--- src/rtl/disp_pkg.sv ---
// disp_pkg: shared types and constants for the display VRAM read sequencer.
// Holds the sequencer state enum, default frame geometry and burst sizing helpers.
package disp_pkg;

    // Sequencer states
    typedef enum logic [1:0] {
        HALT       = 2'd0,
        WAIT_FRAME = 2'd1,
        ADDR       = 2'd2,
        DATA       = 2'd3
    } disp_state_t;

    // Default frame geometry (32 bit per pixel)
    localparam int H_PIXELS_DEF = 640;
    localparam int V_LINES_DEF  = 480;

    // Bytes moved by one burst of 32-bit beats
    function automatic int burst_bytes(input int burst_len);
        return burst_len * 4;
    endfunction

    // Number of bursts needed to fetch one whole frame
    function automatic int total_bursts(input int h_pixels, input int v_lines, input int burst_len);
        return (h_pixels * v_lines) / burst_len;
    endfunction

endpackage

--- src/rtl/disp_vsync_det.sv ---
// disp_vsync_det: two-flop synchronizer plus falling-edge pulse for an
// asynchronous active-low sync input. Also usable for VBLANK detection.
module disp_vsync_det (
    input  logic clk,
    input  logic rst_n,
    input  logic async_in,
    output logic fall_pulse
);

    logic sync_a;
    logic sync_b;
    logic sync_prev;

    // Synchronize the input, keep one cycle of history and emit a registered one-cycle pulse on a 1->0 transition
    always_ff @(posedge clk or negedge rst_n) begin
        if (!rst_n) begin
            sync_a     <= 1'b1;
            sync_b     <= 1'b1;
            sync_prev  <= 1'b1;
            fall_pulse <= 1'b0;
        end else begin
            sync_a     <= async_in;
            sync_b     <= sync_a;
            sync_prev  <= sync_b;
            fall_pulse <= sync_prev & ~sync_b;
        end
    end

endmodule

--- src/rtl/disp_vramctrl.sv ---
// disp_vramctrl: once-per-frame VRAM fetch sequencer feeding the display line buffer.
// Issues fixed-length AXI read bursts, one outstanding at a time, throttled by buffer space.
// Optional macro DISP_VRAMCTRL_RRESP_EN adds RRESP input and sticky VRAM_ERR output.
module disp_vramctrl
    import disp_pkg::*;
#(
    parameter int H_PIXELS  = H_PIXELS_DEF,
    parameter int V_LINES   = V_LINES_DEF,
    parameter int BURST_LEN = 16
) (
    input  logic        ACLK,
    input  logic        ARST,
    input  logic        DSP_VSYNC_X,
    input  logic        DISPON,
    input  logic [28:0] DISPADDR,
    input  logic        BUF_WREADY,
    output logic        BUF_WR,
    output logic [31:0] BUF_WDATA,
    output logic [31:0] ARADDR,
    output logic [7:0]  ARLEN,
    output logic        ARVALID,
    input  logic        ARREADY,
    input  logic [31:0] RDATA,
    input  logic        RLAST,
    input  logic        RVALID,
    output logic        RREADY,
`ifdef DISP_VRAMCTRL_RRESP_EN
    input  logic [1:0]  RRESP,
    output logic        VRAM_ERR,
`endif
    output logic        FRAME_BUSY
);

    localparam int BURST_BYTES  = burst_bytes(BURST_LEN);
    localparam int TOTAL_BURSTS = total_bursts(H_PIXELS, V_LINES, BURST_LEN);
    localparam int CNT_W        = (TOTAL_BURSTS > 1) ? $clog2(TOTAL_BURSTS) : 1;
    localparam logic [CNT_W-1:0] LAST_BURST = CNT_W'(TOTAL_BURSTS - 1);

    // Reject geometries that do not split into whole bursts or illegal burst lengths
    if (((H_PIXELS * V_LINES) % BURST_LEN) != 0) begin : g_bad_geometry
        $error("disp_vramctrl: H_PIXELS*V_LINES must be a multiple of BURST_LEN");
    end
    if ((BURST_LEN < 1) || (BURST_LEN > 256) || ((BURST_LEN & (BURST_LEN - 1)) != 0)) begin : g_bad_burst
        $error("disp_vramctrl: BURST_LEN must be a power of two no larger than 256");
    end

    disp_state_t       state;
    disp_state_t       state_n;
    logic [28:0]       base;
    logic [28:0]       base_n;
    logic [CNT_W-1:0]  burst_cnt;
    logic [CNT_W-1:0]  cnt_n;
    logic              arvalid_n;
    logic [31:0]       araddr_n;
    logic              rready_n;
    logic              wr_n;
    logic [31:0]       wdata_n;
    logic              busy_n;
    logic              vs_start;
    logic              beat;
    logic [31:0]       burst_addr;
    logic              unused_addr_bits;

    // The low address bits are dropped by the 64-byte base alignment
    assign unused_addr_bits = ^DISPADDR[5:0];

    assign ARLEN      = 8'(BURST_LEN - 1);
    assign beat       = RVALID & RREADY;
    assign burst_addr = {3'b000, base} + (32'(burst_cnt) * 32'(BURST_BYTES));

    disp_vsync_det u_vsync_det (
        .clk        (ACLK),
        .rst_n      (ARST),
        .async_in   (DSP_VSYNC_X),
        .fall_pulse (vs_start)
    );

    // Next-state and next-output decode; every register holds its value unless a state says otherwise
    always_comb begin
        state_n   = state;
        base_n    = base;
        cnt_n     = burst_cnt;
        arvalid_n = ARVALID;
        araddr_n  = ARADDR;
        rready_n  = RREADY;
        wr_n      = 1'b0;
        wdata_n   = BUF_WDATA;
        busy_n    = FRAME_BUSY;
        case (state)
            HALT: begin
                arvalid_n = 1'b0;
                rready_n  = 1'b0;
                busy_n    = 1'b0;
                if (DISPON) begin
                    state_n = WAIT_FRAME;
                end
            end
            WAIT_FRAME: begin
                if (!DISPON) begin
                    state_n = HALT;
                end else if (vs_start) begin
                    base_n  = {DISPADDR[28:6], 6'b0};
                    cnt_n   = '0;
                    busy_n  = 1'b1;
                    state_n = ADDR;
                end
            end
            ADDR: begin
                if (ARVALID) begin
                    if (ARREADY) begin
                        arvalid_n = 1'b0;
                        rready_n  = 1'b1;
                        state_n   = DATA;
                    end
                end else if (!DISPON) begin
                    busy_n  = 1'b0;
                    state_n = HALT;
                end else if (BUF_WREADY) begin
                    arvalid_n = 1'b1;
                    araddr_n  = burst_addr;
                end
            end
            DATA: begin
                if (beat) begin
                    wr_n    = 1'b1;
                    wdata_n = RDATA;
                    if (RLAST) begin
                        rready_n = 1'b0;
                        if (burst_cnt == LAST_BURST) begin
                            busy_n  = 1'b0;
                            state_n = DISPON ? WAIT_FRAME : HALT;
                        end else begin
                            cnt_n = burst_cnt + 1'b1;
                            if (DISPON) begin
                                state_n = ADDR;
                            end else begin
                                busy_n  = 1'b0;
                                state_n = HALT;
                            end
                        end
                    end
                end
            end
            default: begin
                state_n = HALT;
            end
        endcase
    end

    // State and registered outputs; reset abandons any burst in flight
    always_ff @(posedge ACLK or negedge ARST) begin
        if (!ARST) begin
            state      <= HALT;
            base       <= '0;
            burst_cnt  <= '0;
            ARVALID    <= 1'b0;
            ARADDR     <= '0;
            RREADY     <= 1'b0;
            BUF_WR     <= 1'b0;
            BUF_WDATA  <= '0;
            FRAME_BUSY <= 1'b0;
        end else begin
            state      <= state_n;
            base       <= base_n;
            burst_cnt  <= cnt_n;
            ARVALID    <= arvalid_n;
            ARADDR     <= araddr_n;
            RREADY     <= rready_n;
            BUF_WR     <= wr_n;
            BUF_WDATA  <= wdata_n;
            FRAME_BUSY <= busy_n;
        end
    end

`ifdef DISP_VRAMCTRL_RRESP_EN
    // Sticky error flag: any error beat sets it, frame start clears it, set wins
    always_ff @(posedge ACLK or negedge ARST) begin
        if (!ARST) begin
            VRAM_ERR <= 1'b0;
        end else if (beat && (RRESP != 2'b00)) begin
            VRAM_ERR <= 1'b1;
        end else if (vs_start) begin
            VRAM_ERR <= 1'b0;
        end
    end
`endif

endmodule
--- config.mk ---
export PLATFORM = ihp-sg13g2
export DESIGN_NAME = disp_vramctrl
export DESIGN_NICKNAME = d
export VERILOG_FILES = /design/src/rtl/disp_pkg.sv /design/src/rtl/disp_vsync_det.sv /design/src/rtl/disp_vramctrl.sv
export SDC_FILE = /design/constraint.sdc
export NUM_CORES = 1
export LEC_CHECK = 0
export BUFFER_PORTS_ARGS = -buffer_cell sg13g2_buf_4
export CORE_UTILIZATION = 30
export DETAILED_ROUTE_END_ITERATION = 10
export PLACE_DENSITY = 0.52
export SYNTH_ARGS = -nofsm -noshare
export SYNTH_HDL_FRONTEND = slang
export SYNTH_HIERARCHICAL = 1
export SYNTH_SLANG_ARGS = --single-unit
export TNS_END_PERCENT = 1
--- constraint.sdc ---
create_clock -name ACLK -period 2.95 [get_ports ACLK]
set_input_delay 0.1475 -clock ACLK [delete_from_list [all_inputs] [get_ports ACLK]]
set_output_delay 0.1475 -clock ACLK [all_outputs]
set_load 0.01 [all_outputs]
==> results.md, run 1 <==
* Worst Hold Class: primary input to flop
* Rel. slew slack at 79.39%
* Clock-pin slew on the worst setup and hold paths at 0.03 ns
* Routed wire per std cell at 28.12 µm
* Setup violations, final at 0
* Ant diodes at 0
* Mean post-synth cell area at 18.55 µm²
* Post-Syn Instances at 510
* Area Growth Syn to Fin at 26.59%
* Postcts setup bufs at 0
* Worst path max stage delay at 0.33 ns
* H-tree levels at 4
* Yosys reg bits at 104
* Port Buffer Count at 122
* Routed wl Metal3 at 8968 µm
* Final Net Count at 724
* Yosys cell types at 33
* Required time of the critical path at 3.13 ns
* Wl on Metal2 at 9534 µm
* CTS tree: done
* Pre-antenna DRT Iters at 4
* Crit share post-route at 68.91%
* Commonest non-fill, non-tap cell in the layout: buf_4
* Horiz. Die Dim at 212.6 µm
* Die area at 0.04518 mm²
* Crit end category: flop
* CTS Buf Count at 17
* Tmin final at 2.033 ns
* Antenna violations before repair at 0
* Top-area cell type share of the netlist area at 53.87%
* Detailed Place HPWL at 14,920 µm
* Drt total wl at 18,590 µm
* Vias per cell at 5.802
* Most frequent cells in the layout: buf_4 (122), dfrbpq_1 (104), nand2_1 (53)
* Pins over their fanout limit at 1
* Largest net degree at the start of global routing at 17
* Worst-skew pair later-pin latency at 0.30 ns
* Outcome: complete, but fails checks
* Setup TNS at 0 ns
* Ports at 145
* Initial DRC count at 163
* Post_cts resized at 0
* GRT overflow at 0
* Synth Warn # at 4
* Via count at 3,835
* Violated checks: fanout limit
* Clock Path Buffers at 2
* Starting Density at 30.71%
* Setup Skew at 0.005693 ns
* Clock sink total at 104
* Setup ws final at 0.9172 ns
* Sequential area share after synthesis at 53.87%
* DR WL Metal4 at 83 µm
* Max-cap check violation count at 0
* CP bufs+invs at 0
* Die height at 212.6 µm
* Vias in the first global route at 4,071
* Worst path top cell family by delay: compound AO/OA/AOI/OAI gates
* Dpl ws at 0.8987 ns
* # rows at 46
* First-pass GRT wire length at 28,260 µm
* Maximum vdd drop at 0.007257 V
* CP startpoint kind: flop
* Top cells by area, synth: dfrbpq_1 (54%), mux2_1 (9.6%), o21ai_1 (4.8%)
* Final hold violations at 0
* Post-Route Utilization at 38.88%
* Total track usage at 5.531%
* # DRC at 0
* Gp weighted congestion at 0.4861
* RSZ-0062 raised after global routing: no
* Final Slew Violations at 0
* Fmax at 491.9 MHz
* Worst Max-Slew Pin Slew at 0.5167 ns
* Crit-path cells: a22oi_1 -> o21ai_1 -> and2_1 -> a221oi_1 -> a221oi_1 -> o21ai_1 -> nor3_2 -> and3_1 -> mux2_1
* Cell Area, Synth at 0.009458 mm²
* Fraction of final layout cells sized beyond drive strength 1 at 21.79%
* Crit Path Max Fanout at 8
* Static Leakage at 1260 nW
* CP arrival at 2.22 ns
* Antenna Nets Post-Route at 0
* Floorplan core area at 0.03080 mm²
* Tap cells at 0
* Crit path max-delay cell type: o21ai_1
* Top cell type by total area after synthesis: dfrbpq_1
* Pwr Density at 406.1 mW/mm²
* Crit path kind: flop to flop
* Clock Root Buffer: buf_8
routing by layer:
| layer | GRT usage [%] | part of all wire [%] |
|---|---|---|
| Metal4 | 0 | 0.45 |
| Metal2 | 13.08 | 51 |
| Metal3 | 9.391 | 48 |
| Metal5 | 0 | 0 |
state kept, by name, indices dropped and copies added, names as in the netlist, 2 cells and up:
register / cells
burst_cnt: 15
state: 2
ARADDR: 24
base: 23
BUF_WDATA: 32
kinds of logic after synthesis:
logic type,share of synthesized area [%]
mux,9.592
other cells,0.1535
flops,53.87
simple gates,13.79
xor+xnor,7.827
compound gates,8.554
buf+inv,6.215
stage by stage:
stage / total power, W / instances / instance area (µm²) / hold slack (ns)
floorplan: 0.003203 / 524 / 9560 / 0.1836
global placement: 0.003635 / 632 / 11120 / 0.1860
detailed placement: 0.003648 / 632 / 11120 / 0.1896
CTS: 0.004906 / 661 / 11970 / 0.0007556
global route: 0.005078 / 661 / 11970 / 0.0005275
finish: 0.004862 / 661 / 11970 / 0.01629
what timing repair did:
| item | 4_1_cts | 5_1_grt |
|---|---|---|
| endpoints found under the setup margin | 0 | 0 |
| hold buffers | 4 | 0 |
| endpoints found under the hold margin | 4 | 0 |
cell usage after synthesis:
cell type,instances
nor4_2,1
and4_1,2
mux2_1,50
buf_2,11
or3_1,2
and2_1,10
nand3b_1,1
a21o_1,3
nor4_1,1
buf_1,35
nand2b_1,1
nand3_1,9
inv_1,16
xor2_1,20
dfrbpq_1,104
nand4_1,11
or2_1,7
buf_8,5
nand2_1,53
and3_1,2
nor2b_2,1
tielo,1
nor3_1,9
a221oi_1,10
a22oi_1,5
nor2b_1,3
o21ai_1,50
tiehi,1
a21oi_1,13
buf_4,2
xnor2_1,31
nor2_1,38
nor3_2,2
worst min-delay path, delay by kind of cell:
kind                   cells  cell delay [ns]
and+or+nand+nor            1             0.03
buffers and inverters      1             0.06
AOI/OAI and AO/OA          1             0.04
final timing paths:
path | start | to | slack [ns] | cells past startpoint
worst max register to register | burst_cnt[0] | ARADDR[29] | 0.92 | 9
worst max-delay path | burst_cnt[0] | ARADDR[29] | 0.92 | 9
min in group asynchronous | ARST | base[17] | 0.08 | 1
max in group asynchronous | ARST | BUF_WR | 2.04 | 5
worst min-delay path | DISPADDR[16] | base[16] | 0.02 | 3
worst min register to register | u_vsync_det/sync_a | u_vsync_det/sync_b | 0.20 | 0
final cells by class:
class	count	area [µm²]
fillers	1917	18820
flip-flops and latches	104	5095
multi-input cells	335	3761
repair buffers	165	2121
clock buffers	17	749.3
tie cells	16	116.1
inverters	16	87.09
clock inverters	8	43.55
where the power goes:
part	total [W]	internal, W	switching, W
registers	0.00267	0.00244	0.000225
clock network	0.00124	0.000820	0.000415
logic	0.000960	0.000529	0.000431
total	0.00486	0.00379	0.00107
No activity file was read; power rests on OpenSTA's default activity.
==> inputs of run 2 (changes only) <==
PLACE_DENSITY = 0.54   (was 0.52)
clock period = 1.8 ns   (was 2.95 ns; I/O delays follow)
==> results.md, run 2 (synthesized netlist as in run 1, its figures left out) <==
* Static Leakage at 1215 nW
* Drt total wl at 20,340 µm
* Setup violations, final at 0
* Pwr Density at 618.8 mW/mm²
* Clock Path Buffers at 2
* Max-cap check violation count at 0
* CP arrival at 1.87 ns
* Crit share post-route at 93.69%
* Post-Route Utilization at 42.62%
* DR WL Metal4 at 466 µm
* Setup Skew at 0.01031 ns
* Detailed Place HPWL at 15,840 µm
* Crit end category: flop
* Vias per cell at 5.761
* Pre-antenna DRT Iters at 4
* Final Slew Violations at 0
* RSZ-0062 raised after global routing: yes
* Crit Path Max Fanout at 8
* Rel. slew slack at 84.55%
* Antenna violations before repair at 0
* Worst Hold Class: primary input to asynchronous set/reset pin
* Fraction of final layout cells sized beyond drive strength 1 at 21.07%
* Floorplan core area at 0.03080 mm²
* Commonest non-fill, non-tap cell in the layout: buf_4
* Setup ws final at 0.1136 ns
* Die height at 212.6 µm
* Clock sink total at 104
* Outcome: complete, but fails checks
* Largest register FFs at 32
* R2R depth at 10
* Tap cells at 0
* H-tree levels at 4
* CTS Buf Count at 17
* Die area at 0.04518 mm²
* Most frequent cells in the layout: buf_4 (125), dfrbpq_1 (102), buf_1 (61)
* Placed instance area at 0.01135 mm²
* Violated checks: fanout limit
* Design Area, Final at 0.01313 mm²
* R2r setup slk at 0.11 ns
* Pins over their fanout limit at 1
* Clock-pin slew on the worst setup and hold paths at 0.03 ns
* Setup TNS at 0 ns
* Port Buffer Count at 122
* Fmax at 593.0 MHz
* Vias in the first global route at 4,442
* Tmin final at 1.686 ns
* Starting Density at 30.71%
* CTS tree: done
* Worst Max-Slew Pin Slew at 0.3873 ns
* CP startpoint kind: flop
* Clock Root Buffer: buf_8
* Area Growth Syn to Fin at 38.77%
* Crit path kind: flop to flop
* Wl on Metal2 at 10,710 µm
* Gp weighted congestion at 0.4873
* Largest regs: BUF_WDATA: 32 flops, ARADDR: 24 flops, base: 23 flops
* Worst-skew pair later-pin latency at 0.30 ns
* Total track usage at 6.041%
* Dpl ws at 0.03798 ns
* GRT overflow at 0
* Final hold violations at 0
* Required time of the critical path at 1.98 ns
* Post-layout total power at 0.008122 W
* CP startpoint: base[16]
* Most flops, register: BUF_WDATA
* Reg-to-Reg End: ARADDR[29]
* Largest net degree at the start of global routing at 17
* # DRC at 0
* Routed wl Metal3 at 9164 µm
* # rows at 46
* Antenna Nets Post-Route at 0
* Ant diodes at 0
* Horiz. Die Dim at 212.6 µm
* Routed wire per std cell at 27.30 µm
* Final Net Count at 808
* Via count at 4,292
* Maximum vdd drop at 0.01551 V
* Ports at 145
* First-pass GRT wire length at 30,950 µm
* Initial DRC count at 178
* RR Startpoint: base[16]
-- run 2: critical path, cell delays in order, from the launching register on --
cell,delay [ns]
dfrbpq_1,0.21
a22oi_1,0.11
o21ai_1,0.21
nand2_1,0.13
and4_1,0.11
a221oi_1,0.22
o21ai_1,0.13
buf_8,0.11
nor3_2,0.11
and3_1,0.15
mux2_1,0.09
-- run 2: worst max path at each step --
stage          cells past startpoint    endpoint
3_3_place_gp                      10  ARADDR[29]
5_1_grt                           10  ARADDR[29]
4_1_cts                           10  ARADDR[29]
3_5_place_dp                      10  ARADDR[29]
6_report                          10  ARADDR[29]
2_1_floorplan                     12  ARADDR[29]
-- run 2: cell type report --
class | count | area, µm²
fill | 1818 | 17670
sequential | 104 | 5098
multi-input combinational | 335 | 3774
timing repair buffer | 249 | 3257
clock buffer | 17 | 749.3
tie | 16 | 116.1
inverter | 16 | 87.09
clock inverter | 8 | 43.55
-- run 2: power breakdown --
group	internal [W]	switching, W	total (W)
logic	0.000962	0.000799	0.00176
registers	0.00400	0.000321	0.00433
clock network	0.00134	0.000690	0.00204
-- run 2: metrics by stage --
stage / hold WS (ns) / instances
finish: 0.01687 / 745
global route: 0.008218 / 745
CTS: 0.001293 / 740
detailed placement: 0.1862 / 658
global placement: 0.1853 / 658
floorplan: 0.1408 / 524
-- run 2: what timing repair did --
action | 4_1_cts | 5_1_grt
gates resized for setup | 0 | 6
endpoints found under the hold margin | 57 | 0
setup endpoints to repair | 0 | 11
hold buffers | 57 | 0
setup buffers | 0 | 5
-- run 2: routing by layer --
metal | part of all wire [%] | GRT usage (%) | up-vias
Metal5 | 0 | 0 | -
Metal4 | 2.3 | 0.1175 | 0
Metal3 | 45 | 9.521 | 76
Metal2 | 53 | 15.11 | 1972
Metal1 | - | - | 2244
==> inputs of run 3 (changes only) <==
SYNTH_HIERARCHICAL = default   (was 1)
==> results.md, run 3 <==
* Total track usage at 6.110%
* Fraction of final layout cells sized beyond drive strength 1 at 20.92%
* Post-synthesis mux area share at 10.28%
* Routed wl Metal3 at 9837 µm
* Most frequent cells in the layout: buf_4 (122), dfrbpq_1 (98), buf_1 (80)
* DR top layer: Metal4
* # DRC at 0
* Main synth FF type: dfrbpq_1
* Horiz. Die Dim at 213.4 µm
* Crit path kind: flop to flop
* Post-Route Utilization at 43.10%
* Starting Density at 30.83%
* Cell Area, Synth at 0.009547 mm²
* Area Growth Syn to Fin at 39.79%
* Worst Max-Slew Pin Slew at 0.3091 ns
* Sequential area share after synthesis at 53.36%
* Fillers at 1,816
* Yosys cell types at 35
* Gp weighted congestion at 0.4730
* Ports at 145
* Clock Path Buffers at 2
* Tap cells at 0
* Violated checks: fanout limit
* Maximum vdd drop at 0.007221 V
* Final Slew Violations at 0
* Vias per cell at 5.681
* Compound-Gate Fraction of Synth Area at 8.533%
* Top cells by area, synth: dfrbpq_1 (53%), mux2_1 (9.9%), xnor2_1 (4.6%)
* Post-layout total power at 0.007999 W
* Simple logic cell fraction of the synthesized area at 14.44%
* Largest net degree at the start of global routing at 17
* Final Net Count at 828
* Top-area cell type share of the netlist area at 53.36%
* Fmax at 590.3 MHz
* Largest regs: BUF_WDATA: 32 flops, ARADDR: 24 flops, base: 23 flops
* Rel. slew slack at 87.67%
* Max-cap check violation count at 0
* Clock sink total at 104
* Yosys reg bits at 104
* Wl on Metal2 at 10,520 µm
* Port Buffer Count at 122
* Crit Path Max Fanout at 5
* First-pass GRT wire length at 31,680 µm
* Die area at 0.04554 mm²
* GRT overflow at 0
* CP startpoint kind: flop
* Outcome: complete, but fails checks
* Required time of the critical path at 1.98 ns
* Worst Hold Class: primary input to flop
* Crit end category: flop
* Clock-pin slew on the worst setup and hold paths at 0.03 ns
* Pre-antenna DRT Iters at 4
* Ant diodes at 0
* Largest family of logic cells by synthesized area: simple AND/OR/NAND/NOR gates
* Static Leakage at 1212 nW
* Mean post-synth cell area at 18.50 µm²
* Xor/xnor share of the synthesized area at 7.450%
* Floorplan core area at 0.03096 mm²
* Vias in the first global route at 4,590
* Detailed Place HPWL at 15,660 µm
* Largest register FFs at 32
* Count leader, synth: dfrbpq_1
* Tmin final at 1.694 ns
* Commonest non-fill, non-tap cell in the layout: buf_4
* Top cell type by total area after synthesis: dfrbpq_1
* Clock Root Buffer: buf_8
* DR WL Metal4 at 207 µm
* Drt total wl at 20,560 µm
* Final hold violations at 0
* Via count at 4,346
* Antenna Nets Post-Route at 0
* Post-Syn Instances at 516
* CTS Buf Count at 17
* CP arrival at 1.87 ns
* Pins over their fanout limit at 1
* Commonest cells post-synth: dfrbpq_1 (104), nand2_1 (53), mux2_1 (52)
* Routed wire per std cell at 26.88 µm
* H-tree levels at 4
* Worst-skew pair later-pin latency at 0.30 ns
* Most flops, register: BUF_WDATA
* Setup violations, final at 0
* Pwr Density at 599.3 mW/mm²
* CTS tree: done
* Initial DRC count at 209
* # rows at 46
* Crit share post-route at 94.12%
* Setup Skew at 0.008045 ns
* Antenna violations before repair at 0
* Die height at 213.4 µm
* Synth Warn # at 1
* RSZ-0062 raised after global routing: yes
run 3: cell count changes in the layout (fill, tap and decap cells not counted), moves of 5 or more:
| cell | previous run | this run |
|---|---|---|
| buf_1 | 61 | 80 |
| nor2_1 | 37 | 28 |
| nand3_1 | 9 | 15 |
| a21o_1 | 3 | 8 |
| and2_1 | 9 | 4 |
| nand2b_1 | 1 | 6 |
| o21ai_1 | 50 | 45 |
run 3: routing by layer:
| metal | vias up | global-route usage, % |
|---|---|---|
| Metal1 | 2305 | - |
| Metal2 | 2002 | 14.63 |
| Metal3 | 39 | 10.22 |
| Metal4 | 0 | 0 |
| Metal5 | - | 0 |
run 3: kinds of logic after synthesis:
group                  count (synthesis)
AND/OR/NAND/NOR                      158
multiplexers                          53
flip-flops                           104
AO/OA/AOI/OAI                         81
XOR/XNOR                              49
other                                  2
buffers and inverters                 69
run 3: report_power, final:
| part | internal [W] | switching, W | total (W) |
|---|---|---|---|
| Combinational | 0.000941 | 0.000742 | 0.00168 |
| Clock | 0.00134 | 0.000693 | 0.00204 |
| Sequential | 0.00395 | 0.000323 | 0.00428 |
run 3: metrics by stage:
stage | TNS (ns) | cell area, µm² | hold slack [ns] | std cells | setup WS, ns
floorplan | 0 | 9649 | 0.1408 | 530 | 0.1090
detailed placement | 0 | 11510 | 0.1842 | 675 | 0.04190
global placement | 0 | 11510 | 0.1854 | 675 | 0.08465
global route | -0.1932 | 13350 | 0.09372 | 765 | -0.06452
CTS | 0 | 13270 | 0.08061 | 759 | 0.003147
finish | 0 | 13350 | 0.08639 | 765 | 0.1059
run 3: worst paths after layout:
path                                       to  cells past startpoint          startpoint  slack (ns)
max in group asynchronous            base[26]                      5                ARST        0.72
max reg2reg                        ARADDR[29]                     10            base[10]        0.11
min reg2reg                u_vsync_det.sync_b                      0  u_vsync_det.sync_a        0.19
min in group asynchronous       BUF_WDATA[18]                      2                ARST        0.40
min                                ARADDR[20]                      3          BUF_WREADY        0.09
max                                ARADDR[29]                     10            base[10]        0.11
run 3: cell type report:
class	count	area [µm²]	share of cell area [%]
clock buffers	17	749.3	5.614
clock inverters	8	43.55	0.3263
inverters	13	70.76	0.5302
multi-input cells	341	3901	29.23
flip-flops and latches	104	5106	38.25
tie cells	16	116.1	0.8700
repair buffers	266	3360	25.18
run 3: worst max-delay path, cell delays in order, from the launching register on:
cell,delay (ns)
dfrbpq_1,0.22
o21ai_1,0.08
a21o_1,0.15
nor4_2,0.12
nand4_1,0.17
buf_2,0.13
a21o_1,0.13
nor3_2,0.16
nand4_1,0.20
nor3_1,0.14
a21o_1,0.09
run 3: what timing repair did:
item                                   in CTS  in global routing
setup endpoints to repair                   0                 18
hold buffers                               59                  0
resized for setup                           0                 13
setup buffers                               0                  6
endpoints found under the hold margin      59                  0
